`config.mk`:
```
export PLATFORM = asap7
export DESIGN_NAME = rll_keyed_pipe
export DESIGN_NICKNAME = d
export VERILOG_FILES = /design/src/rtl/rll_keyed_pipe.sv
export SDC_FILE = /design/constraint.sdc
export NUM_CORES = 1
export LEC_CHECK = 0
export BUFFER_PORTS_ARGS = -buffer_cell BUFx2_ASAP7_75t_R
export CAP_MARGIN = 0
export CELL_PAD_IN_SITES_DETAIL_PLACEMENT = 1
export CELL_PAD_IN_SITES_GLOBAL_PLACEMENT = 1
export CORE_MARGIN = 1
export CORE_UTILIZATION = 29
export CORNER = TC
export DETAILED_ROUTE_END_ITERATION = 16
export PLACE_DENSITY_LB_ADDON = 0.1
export SKIP_LAST_GASP = 1
export SYNTH_ARGS = -nofsm -noshare
export SYNTH_HDL_FRONTEND = slang
export SYNTH_SLANG_ARGS = --single-unit
```
`constraint.sdc`:
```
# times in ps, capacitances in fF
create_clock -name clk -period 315 [get_ports clk]
set_clock_uncertainty 10 [all_clocks]
set_input_delay 15.75 -clock clk [delete_from_list [all_inputs] [get_ports clk]]
set_output_delay 15.75 -clock clk [all_outputs]
set_load 1 [all_outputs]
```
`src/rtl/rll_keyed_pipe.sv`:
```
// rll_keyed_pipe: lock key loaded serially over a valid/ready handshake, then
// applied as XOR/XNOR key gates to a DATA_W-bit elastic valid/ready pipeline.
// With the correct key (== KEY_POL) the stream passes through unchanged.
//
// Ports:
//   clk, rst                    clock (rising edge), async active-high reset
//   key_start                   request a new key load (drains stream first)
//   key_valid/key_bit/key_ready serial key bits, LSB first
//   key_done                    one-cycle pulse after the last key bit
//   armed                       key loaded, stream enabled
//   in_valid/in_data/in_ready   input stream
//   out_valid/out_data/out_ready keyed output stream
module rll_keyed_pipe #(
    parameter int unsigned      DATA_W  = 32,
    parameter int unsigned      KEY_W   = 32,
    parameter int unsigned      STAGES  = 2,
    parameter logic [KEY_W-1:0] KEY_POL = '0
) (
    input  logic              clk,
    input  logic              rst,
    input  logic              key_start,
    input  logic              key_valid,
    input  logic              key_bit,
    output logic              key_ready,
    output logic              key_done,
    output logic              armed,
    input  logic              in_valid,
    input  logic [DATA_W-1:0] in_data,
    output logic              in_ready,
    output logic              out_valid,
    output logic [DATA_W-1:0] out_data,
    input  logic              out_ready
);

    localparam int unsigned CNT_W = (KEY_W > 1) ? $clog2(KEY_W) : 1;

    typedef enum logic [1:0] {IDLE, LOAD, ARMED, DRAIN} state_t;

    state_t            state;
    logic [KEY_W-1:0]  key_reg;
    logic [CNT_W-1:0]  cnt;
    logic [DATA_W-1:0] mask_c;
    logic [STAGES-1:0] vld;
    logic [STAGES-1:0] adv_c;
    logic [DATA_W-1:0] pipe [STAGES];
    logic              accept_c;

    // Key bits repeat across the data word; XNOR polarity folds into the mask.
    for (genvar i = 0; i < DATA_W; i++) begin : g_mask
        assign mask_c[i] = key_reg[i % KEY_W] ^ KEY_POL[i % KEY_W];
    end

    // Stage k may advance if any stage at or after it is empty, or the sink takes a word.
    always_comb begin
        adv_c = '0;
        for (int k = 0; k < STAGES; k++) begin
            adv_c[k] = out_ready;
            for (int j = k; j < STAGES; j++) begin
                if (!vld[j]) adv_c[k] = 1'b1;
            end
        end
    end

    // key_start blocks input in the same cycle so nothing enters behind a re-key.
    assign in_ready = (state == ARMED) && !key_start && adv_c[0];
    assign accept_c = in_valid && in_ready;

    // Control FSM and key register.
    always_ff @(posedge clk or posedge rst) begin
        if (rst) begin
            state     <= IDLE;
            key_reg   <= '0;
            cnt       <= '0;
            key_ready <= 1'b0;
            key_done  <= 1'b0;
            armed     <= 1'b0;
        end else begin
            key_done <= 1'b0;
            case (state)
                IDLE: begin
                    if (key_start) begin
                        state     <= LOAD;
                        key_ready <= 1'b1;
                        cnt       <= '0;
                    end
                end
                LOAD: begin
                    if (key_start) begin
                        cnt <= '0;
                    end else if (key_valid) begin
                        key_reg[cnt] <= key_bit;
                        if (cnt == CNT_W'(KEY_W - 1)) begin
                            cnt       <= '0;
                            key_done  <= 1'b1;
                            key_ready <= 1'b0;
                            armed     <= 1'b1;
                            state     <= ARMED;
                        end else begin
                            cnt <= cnt + CNT_W'(1);
                        end
                    end
                end
                ARMED: begin
                    if (key_start) begin
                        state <= DRAIN;
                        armed <= 1'b0;
                    end
                end
                DRAIN: begin
                    if (vld == '0) begin
                        state     <= LOAD;
                        key_ready <= 1'b1;
                        cnt       <= '0;
                    end
                end
                default: state <= IDLE;
            endcase
        end
    end

    // Elastic pipeline; mask applied only at stage-1 capture.
    always_ff @(posedge clk or posedge rst) begin
        if (rst) begin
            vld <= '0;
            for (int k = 0; k < STAGES; k++) pipe[k] <= '0;
        end else begin
            if (adv_c[0]) begin
                vld[0] <= accept_c;
                if (accept_c) pipe[0] <= in_data ^ mask_c;
            end
            for (int k = 1; k < STAGES; k++) begin
                if (adv_c[k]) begin
                    vld[k] <= vld[k-1];
                    if (vld[k-1]) pipe[k] <= pipe[k-1];
                end
            end
        end
    end

    assign out_valid = vld[STAGES-1];
    assign out_data  = pipe[STAGES-1];

endmodule

```
---- After elaboration in Yosys (flattened, before gate mapping) ----
Cells that the tools add are included.
operators by class
  add/subtract/negate cells ............... 1
  order comparisons ....................... 2
  equality and inequality tests ........... 11
  multiplexer cells ....................... 34
  bitwise gates (word level) .............. 2
  reductions and logical operators ........ 16
operator list
  cell                                                         number
  bitwise mux 32 bit                                           1
  bitwise XOR 32 bit                                           1
  2-to-1 mux 5 bit                                             5
  2-to-1 mux 1 bit                                             17
  case mux 5 bit (3 select lines)                              1
  2-to-1 mux 2 bit                                             6
  inequality test 2 bit (second input constant)                6
  AND reduction 6 bit                                          2
  case mux 2 bit (4 select lines)                              1
  less-than comparator 5 x 6 -> 1 bit (second input constant)  1
  adder 5 x 1 -> 5 bit (second input constant)                 1
  demux 1 bit (select 5 bit)                                   1
  == test 5 bit (second input constant)                        1
  >= comparator 5 x 1 -> 1 bit (second input constant)         1
  AND reduction 5 bit                                          1
  == test 2 bit (second input constant)                        2
  logical AND 1 bit                                            4
  zero test 2 bit                                              2
  AND reduction 2 bit                                          2
  AND reduction 4 bit                                          1
  inequality test 3 bit (second input constant)                1
  case mux 1 bit (3 select lines)                              1
  AND reduction 3 bit                                          1
  nonzero test 3 bit                                           1
  5 further kinds                                              5
word-level totals
  flip-flop bits (word level) ............. 108
  bits of input ports ..................... 39
  output and inout bits ................... 37
  logic and storage cells ................. 76

---- Logic depth before layout (Yosys ltp) ----
Gate-level depths: netlist of the first run.
  depth in word-level cells ............... 5
  gate-level depth with buffers ........... 8
  gate-level depth less buffers ........... 4

---- Worst setup path after synthesis of the first run ----
No wires, ideal clock.
  path kind ............................... register to register
  start point ............................. reg state[0]
  end point ............................... reg cnt[4]
  arrival time ............................ 247.4 ps
  required time ........................... 277.9 ps
  setup slack ............................. 30.5 ps
  stages on the path, launching flop included .. 8
  path buffers ............................ 3
  period minus slack after synthesis ...... 284.5 ps
  cells stage by stage .................... DFFASRHQNx1 > BUFx6f > OR2x6 > OR5x1 > BUFx6f > BUFx12f > OR3x1 > AOI22x1
on the way
  longest elaborated chain between the ends .. 3
  elaborated cells on any way between the ends .. 9
  classes of those cells .................. 5 x eq/ne; 1 x mux; 3 x reduce/logical
ends and longest elaborated chain
  item                                                                  RTL line  text
  start, declared                                                       39        state_t state;
  start signal, assigned                                                71        state <= IDLE;
  start signal, assigned                                                82        state <= LOAD;
  start signal, assigned                                                97        state <= ARMED;
  == test 2 x 1 -> 1 bit, or another cell as far along                  79        case (state)
  inequality test 3 bit (no source line), or another cell as far along  n/a
  AND reduction 4 bit (no source line)                                  n/a
  end signal, assigned                                                  99        cnt <= cnt + CNT_W'(1);
  end, declared                                                         41        logic [CNT_W-1:0] cnt;
Several ways; a longest one is shown, not always the timed one.
A chain may end at the register's enable or synchronous reset.

---- Worst setup path after layout of the first run ----
  start point ............................. reg state[1]
  end point ............................... reg pipe[51] in the netlist's numbering
on the way
  longest elaborated chain between the ends .. 5
ends and longest elaborated chain
  item                                  RTL line  text
  == test 2 bit                         65        assign in_ready = (state == ARMED) && !key_start && adv_c[0];
  logical AND 1 bit (2 in series)       65
  logical AND 1 bit                     66        assign accept_c = in_valid && in_ready;
  AND reduction 2 bit (no source line)  n/a
  end signal, assigned by index         134       if (vld[k-1]) pipe[k] <= pipe[k-1];
  end, declared                         45        logic [DATA_W-1:0] pipe [STAGES];
No other way between the ends.

==> results.toml, run 1 <==
[status]
status = "finished clean"

[drt]
viasPerCell = 5.84
drc = 0
drt_first_pass_iters = 3
routed_wl_mm = 1.54
drtAntennaViolNets = 0
wire_per_inst_um = 1.76
route.vias.total = 5106
drt_iter0_drc = 71

[logic_synthesis]
synth_top_area_share_pct = 51.0
netlist_instances = 534
yosysUniqueCellTypes = 28
syn_area_um2 = 80.3
ys_seq_elements = 108
yosys-top-cells-area = "DFFASRHQNx1 51%, XNOR2x2 6.4%, BUFx2 5.2%"
synth.most_common_cell = "DFFASRHQNx1"
synth_warnings = 1
async_flop_share_pct = 100
yosys-top-cells-count = "108 x DFFASRHQNx1, 57 x BUFx2, 47 x INVx1, 45 x OR3x1, 39 x NOR2x1"
synth_seq_area_share_pct = 51.0
synth_top_cell_by_area = "DFFASRHQNx1"
avgSynthCellArea_um2 = 0.150
synth-main-ff-cell = "DFFASRHQNx1"

[final_layout]
nets = 787
syn2layout_area_growth_pct = 21.3
fill_cells = 1601
drive_above_1_share_pct = 38.2
diodes = 0
fin_util_pct = 35.7

[critical_path]
cp_num_buf_inv = 3
start_kind = "flop"
crit_arrival_ps = 342
worst-endpoint-required_ps = 370
critPathTopFamily = "buffers and inverters"
cp_cell_sequence = "INVx1 -> BUFx3 -> AND5x2 -> BUFx10 -> NOR2x1 -> AO21x1"
cpPeakStageDelay_ps = 67
r2r_cells = 6
end_kind = "flop"
cp_slowest_cell = "DFFASRHQNx1"
critical_path_class = "reg -> reg"
cp.depth = 6
path_max_fanout = 64

[placement]
io_buffers = 75
dp_hpwl_mm = 1.02
globalplace.congestion = 0.518

[power]
power_density_nw_per_um2 = 9890
p_leak_nw = 67.8
swShare_pct = 33.0
pwr-share-seq_pct = 48.2
p_sw_uw = 318
pwr-share-clk_pct = 24.0
intPower_uw = 645
vdd_drop_max_uv = 2590
combPwrFrac_pct = 27.8

[clock_tree]
cts.sinks = 108
tritoncts = "done"
cts_max_path_buffers = 2
cts-resized-gates = 0
root_buffer = "BUFx4"
htreeDepth = 3
clk_latency_ps = 68
cts_made_buffers = 9
cts.clk_slew.worst_paths_ps = 34

[timing]
post-route-min-period_ps = 287
fmax_mhz = 3480
relSlewSlack_pct = 52.4
finalMaxSlewViolations = 0
max_slew.worst_pin.slew_ps = 152
post-route-period-util_pct = 91.1
setup_viol = 0
rsz0062_at_grt = "false"
hold_viol = 0
fin_setup_tns_ps = 0

[floorplanning]
row_count = 61
floorplan.die.width_um = 18.6
die_h_um = 18.6
start_util_pct = 29.4
die-area_um2 = 347
core_um2 = 273
io_pins = 76

[grt]
grt_overflow = 0
grt.busiest_layer = "M2"
grt_pass1_wl_mm = 2.51
m4_usage_pct = 1.56
grt_max_degree = 74
grtUsagem3_pct = 11.4
grt_usage_pct = 5.61
m2_usage_pct = 12.9
grt_pass1_vias = 5033

[min_path]
worstHoldPathType = "in -> async"

[run]
cap_violations = 0
[kinds of logic after synthesis]
| group | Yosys count | share of synthesized area (%) |
|---|---|---|
| AOI/OAI and AO/OA | 111 | 14.2 |
| other | 1 | 0.0545 |
| DFF | 108 | 51.0 |
| and+or+nand+nor | 166 | 18.7 |
| xor gates and xnor gates | 32 | 6.39 |
| buffers and inverters | 116 | 9.63 |
[path summary, 6_finish.rpt]
path                       startpoint      endpoint  slack, ps
max                          state[1]      pipe[51]         28
min                               rst   out_data[1]        0.3
max reg2reg                  state[1]      pipe[51]         28
min reg2reg                  pipe[61]  out_data[29]         55
max in group asynchronous         rst    key_reg[9]        227
min in group clk            key_start        cnt[3]          7
[timing repair]
action	4_1_cts	5_1_grt
setup buffers	0	0
hold buffers	77	0
endpoints found under the hold margin	149	0
[layout by cell type, fill, tap and decap left out, drive strengths merged, types with 2 or more instances in the layout]
master and instances:
BUF 176, DFFASRHQN 108, TIEHI 108, INV 51, OR3 45, NOR2 39
AO21 37, OA21 35, NAND2 35, OAI21 33, XNOR2 32, AND2 32
OR4 5, AND3 3, AOI21 3, OR5 2, AOI22 2, AND4 2
OR2 2
[layer usage]
metal	vias up	wire, um
M1	1993	-
M2	2920	661
M3	138	760
M4	55	69
M5	0	45
M6	0	0
M7	-	0
[stage by stage]
stage | power (mW) | std cells | cell area, um2 | setup WS (ps) | hold WS [ps]
2_1_floorplan | 0.707 | 641 | 85.0 | 1.29 | 16.4
3_3_place_gp | 0.730 | 782 | 89.8 | 43.4 | 43.9
3_5_place_dp | 0.733 | 782 | 89.8 | 40.1 | 46.5
4_1_cts | 0.977 | 875 | 97.4 | 35.2 | 0.299
5_1_grt | 1.00 | 875 | 97.4 | 22.6 | 0.782
6_report | 0.963 | 875 | 97.4 | 28.0 | 0.324
[final cells by class]
cell class	count	area (um2)	share of cell area (%)
sequential	108	40.9	42.0
multi-input combinational	309	31.6	32.4
timing repair buffer	165	12.5	12.8
tie	108	4.72	4.85
tap	122	3.56	3.65
inverter	47	2.08	2.14
clock buffer	11	1.27	1.30
clock inverter	5	0.729	0.749
[worst register-to-register path: stages (launching register included)]
cell         delay [ps]
DFFASRHQNx1          67
INVx1                24
BUFx3                31
AND5x2               39
BUFx10               38
NOR2x1               51
AO21x1               25
[power groups by stage]
stage | combinational, mW | sequential [mW] | clock [mW]
floorplan | 0.240 | 0.467 | 0
global placement | 0.252 | 0.478 | 0
detailed placement | 0.255 | 0.478 | 0
CTS | 0.271 | 0.466 | 0.240
global route | 0.284 | 0.469 | 0.251
finish | 0.268 | 0.464 | 0.231
No activity file was read; power rests on OpenSTA's default activity.
==> run 2, diff against run 1 <==
--- a/config.mk
+++ b/config.mk
@@ -6,7 +6,7 @@
 export NUM_CORES = 1
 export LEC_CHECK = 0
 export BUFFER_PORTS_ARGS = -buffer_cell BUFx2_ASAP7_75t_R
-export CAP_MARGIN = 0
+export CAP_MARGIN = 20
 export CELL_PAD_IN_SITES_DETAIL_PLACEMENT = 1
 export CELL_PAD_IN_SITES_GLOBAL_PLACEMENT = 1
 export CORE_MARGIN = 1
==> constraint.sdc (replaced) <==
# times in ps, capacitances in fF
create_clock -name clk -period 340 [get_ports clk]
set_clock_uncertainty 10 [all_clocks]
set_input_delay 17 -clock clk [delete_from_list [all_inputs] [get_ports clk]]
set_output_delay 17 -clock clk [all_outputs]
set_load 1 [all_outputs]
==> run 2 against run 1 <==
Against the previous run: clock power is 7% lower; non-clock buffer count is 2 lower; global-route usage hardly changed; count of clock-buffer cells in the layout is 1 lower; utilization is 0.053 points lower; largest cell class unchanged.
==> results.toml, run 2 (synthesis gave the netlist of run 1 again) <==
[status]
status = "finished clean"

[clock_tree]
cts.clk_slew.worst_paths_ps = 35
htreeDepth = 3
cts-resized-gates = 0
cts_max_path_buffers = 2
cts_setup_buffers = 0
clk_latency_ps = 69
cts.sinks = 108
cts_made_buffers = 9
root_buffer = "BUFx4"
tritoncts = "done"

[timing]
relSlewSlack_pct = 30.5
post-route-min-period_ps = 290
max_slew.worst_pin.slew_ps = 222
setup_ws_ps = 49.8
post-route-period-util_pct = 85.4
fmax_mhz = 3450
hold_viol = 0
rsz0062_at_grt = "false"
setup_viol = 0
fin_setup_tns_ps = 0
finalMaxSlewViolations = 0

[power]
intPower_uw = 592
p_sw_uw = 300
vdd_drop_max_uv = 2480
pwr-share-seq_pct = 48.5
p_leak_nw = 67.7
combPwrFrac_pct = 27.3
swShare_pct = 33.6
power_density_nw_per_um2 = 9170
power_uw = 892
pwr-share-clk_pct = 24.2

[critical_path]
end_kind = "flop"
cp_num_buf_inv = 2
cp_cell_sequence = "INVx1 -> OR5x1 -> BUFx3 -> OR3x1 -> AND2x2"
cp_slowest_cell = "OR5x1"
critPathTopFamily = "simple AND/OR/NAND/NOR gates"
worst-endpoint-required_ps = 396
critical_path_class = "reg -> reg"
path_max_fanout = 11
crit_arrival_ps = 346
start_kind = "flop"
cpPeakStageDelay_ps = 75

[final_layout]
multi_input_area_um2 = 31.6
drive_above_1_share_pct = 38.1
seq_area_um2 = 40.9
nets = 785
final_common_cell = "BUFx2"
layout_common_cells = "151 x BUFx2, 108 x DFFASRHQNx1, 108 x TIEHIx1"
fill_cells = 1605
fin_area_um2 = 97.2
diodes = 0
fin_util_pct = 35.6
syn2layout_area_growth_pct = 21.1

[drt]
drt_first_pass_iters = 2
drc = 0
drt_iter0_drc = 80
route.vias.total = 5039
wire_per_inst_um = 1.75
drtAntennaViolNets = 0
routed_wl_mm = 1.53
viasPerCell = 5.77

[placement]
io_buffers = 75
dp_hpwl_mm = 1.03
place_ws_ps = 55.9
dpl_cell_area_um2 = 89.7
globalplace.congestion = 0.524

[grt]
grt_usage_pct = 5.63
grt_overflow = 0
grt_pass1_vias = 5082
grt_max_degree = 109
grt_pass1_wl_mm = 2.53

[run]
cap_violations = 0

[floorplanning]
start_util_pct = 29.4
floorplan.die.width_um = 18.6
row_count = 61
die-area_um2 = 347
core_um2 = 273
io_pins = 76
die_h_um = 18.6

[min_path]
worstHoldPathType = "in -> async"
run 2: worst min-delay path, delay by kind of cell:
family	cells	cell delay [ps]
buffers and inverters	5	105
run 2: worst paths after layout:
path | cells past startpoint | to | slack, ps | start
worst max-delay path | 5 | key_reg[23] | 50 | state[1]
worst min-delay path | 5 | out_data[1] | 2 | rst
worst max register to register | 5 | key_reg[23] | 50 | state[1]
worst min register to register | 2 | out_data[31] | 55 | pipe[63]
max in group asynchronous | 5 | out_data[11] | 248 | rst
min in group clk | 5 | armed | 5 | key_start
run 2: per-stage QoR:
step,instances,hold slack [ps]
after global placement,781,45.8
after CTS,872,0.0688
final,873,1.72
after detailed placement,781,47.0
after global routing,873,1.37
after floorplan,641,17.7
run 2: final cells by class:
class                      instances  area share, %
clock inverter                     6          0.915
multi-input combinational        309           32.5
timing repair buffer             163           12.7
tie                              108           4.86
clock buffer                      10           1.15
sequential                       108           42.1
tap                              122           3.66
inverter                          47           2.14
run 2: metal layers:
metal,wire length (um),GRT usage [%],vias up
M3,737,11.1,128
M7,0,0,-
M5,55,1.94,0
M4,68,1.36,58
M1,-,-,1989
M6,0,0,0
M2,669,13.2,2864
run 2: power by group through the flow:
stage | clock network (mW) | logic (mW) | registers (mW)
6_report | 0.215 | 0.243 | 0.433
5_1_grt | 0.233 | 0.259 | 0.437
4_1_cts | 0.223 | 0.246 | 0.434
3_5_place_dp | 0 | 0.231 | 0.446
3_3_place_gp | 0 | 0.229 | 0.445
2_1_floorplan | 0 | 0.222 | 0.433
run 2: timing repair:
item	4_1_cts	5_1_grt
endpoints found under the setup margin	0	0
hold buffers	75	1
hold endpoints to repair	122	1
==> run 3, diff against run 2 <==
--- a/config.mk
+++ b/config.mk
@@ -14,6 +14,7 @@
 export CORNER = TC
 export DETAILED_ROUTE_END_ITERATION = 16
 export PLACE_DENSITY_LB_ADDON = 0.1
+export RECOVER_POWER = 100
 export SKIP_LAST_GASP = 1
 export SYNTH_ARGS = -nofsm -noshare
 export SYNTH_HDL_FRONTEND = slang
==> run 3 against run 2 <==
Against the previous run: count of clock-buffer cells in the layout unchanged; the flow now finishes with violations (capacitance limit, slew limit); critical endpoint is now out_data[21]; maximum frequency down 3.7%; worst hold slack better by 3.2 ps; setup slack worse by 11 ps; clock power hardly changed; sequential cell count unchanged.
==> results.toml, run 3 (synthesis gave the netlist of run 1 again) <==
[timing]
finalMaxSlewViolations = 109
fmax_mhz = 3320
max_slew.worst_pin.slew_ps = 511
post-route-min-period_ps = 301
fin_setup_tns_ps = 0
rsz0062_at_grt = "false"
relSlewSlack_pct = -59.5
post-route-period-util_pct = 88.6
setup_viol = 0
hold_viol = 0

[grt]
grt_usage_pct = 5.63
grt_pass1_wl_mm = 2.53
grt_max_degree = 109
grt_overflow = 0
grt_pass1_vias = 5082

[drt]
drc = 0
wire_per_inst_um = 1.75
drtAntennaViolNets = 0
route.vias.total = 5032
routed_wl_mm = 1.53
drt_first_pass_iters = 2
viasPerCell = 5.76
drt_iter0_drc = 78

[placement]
dp_hpwl_mm = 1.03
globalplace.congestion = 0.524
dpl_cell_area_um2 = 89.7
io_buffers = 75

[final_layout]
final_common_cell = "BUFx2"
fill_cells = 1608
nets = 785
syn2layout_area_growth_pct = 20.9
diodes = 0
layout_common_cells = "157 x BUFx2, 108 x DFFASRHQNx1, 108 x TIEHIx1"
drive_above_1_share_pct = 37.9
fin_area_um2 = 97.0

[power]
vdd_drop_max_uv = 2490
p_leak_nw = 67.0
power_uw = 892
power_density_nw_per_um2 = 9190

[clock_tree]
cts_max_path_buffers = 2
root_buffer = "BUFx4"
htreeDepth = 3
postCtsHoldBufs = 75
cts_made_buffers = 9
cts_setup_buffers = 0
cts-resized-gates = 0
cts.clk_slew.worst_paths_ps = 33
cts.sinks = 108
tritoncts = "done"
clk_latency_ps = 69

[critical_path]
worst-endpoint-required_ps = 382
end_kind = "flop"
start_kind = "flop"
critical_path_class = "reg -> reg"
path_max_fanout = 44
crit_arrival_ps = 343

[floorplanning]
io_pins = 76
core_um2 = 273
die_h_um = 18.6
floorplan.die.width_um = 18.6
row_count = 61
start_util_pct = 29.4
die-area_um2 = 347

[run]
cap_violations = 1

[status]
status = "finished with violations"
violations = "capacitance limit, slew limit"

[min_path]
worstHoldPathType = "in -> reg"
[run 3: cell types whose count changed in the layout (fill, tap and decap cells not counted)]
cell / change
BUFx3: -4
BUFx2: +6
OR4x2: -1
BUFx6f: -2
OR4x1: +1
[run 3: path summary, 6_finish.rpt]
path                       startpoint           end  slack (ps)  cells past startpoint
max in group asynchronous         rst  out_data[11]         124                      5
max                            vld[1]  out_data[21]          39                      5
min in group asynchronous         rst   out_data[1]          94                      5
max reg2reg                    vld[1]  out_data[21]          39                      5
min reg2reg                  pipe[63]  out_data[31]          55                      2
min                         key_start         armed           5                      5
[run 3: layout make-up]
class                   instances  area (um2)  area share [%]
well taps                     122        3.56            3.67
flip-flops and latches        108        40.9            42.2
multi-input cells             309        31.6            32.5
tie cells                     108        4.72            4.87
inverters                      47        2.08            2.15
clock inverters                 6       0.889           0.917
repair buffers                163        12.1            12.5
clock buffers                  10        1.12            1.16
[run 3: power breakdown]
group | internal (mW) | switching [mW] | total (mW)
clock network | 0.0731 | 0.142 | 0.215
registers | 0.388 | 0.0455 | 0.434
logic | 0.131 | 0.112 | 0.243
total | 0.593 | 0.299 | 0.892
[run 3: critical path, cell delays in order (launching register included)]
cell and delay, ps:
DFFASRHQNx1 79, NOR2x1 23, NOR2x1 15, BUFx2 83, NAND2x1 34, OA21x2 27
[run 3: per-layer routing]
layer / routed length (um) / up-vias / GRT usage [%]
M7: 0 / - / 0
M5: 55 / 0 / 1.94
M6: 0 / 0 / 0
M4: 68 / 58 / 1.36
M3: 737 / 128 / 11.1
M2: 670 / 2857 / 13.2
M1: - / 1989 / -
[run 3: through the flow]
step / hold WS, ps / setup WS [ps] / util, % / std cells
finish: 4.95 / 38.7 / 35.5 / 873
global route: 1.37 / 22.4 / 35.5 / 873
CTS: 0.0688 / 50.9 / 35.6 / 872
detailed placement: 47.0 / 55.9 / 32.8 / 781
global placement: 45.8 / 59.5 / 32.8 / 781
floorplan: 17.7 / 25.0 / - / 641
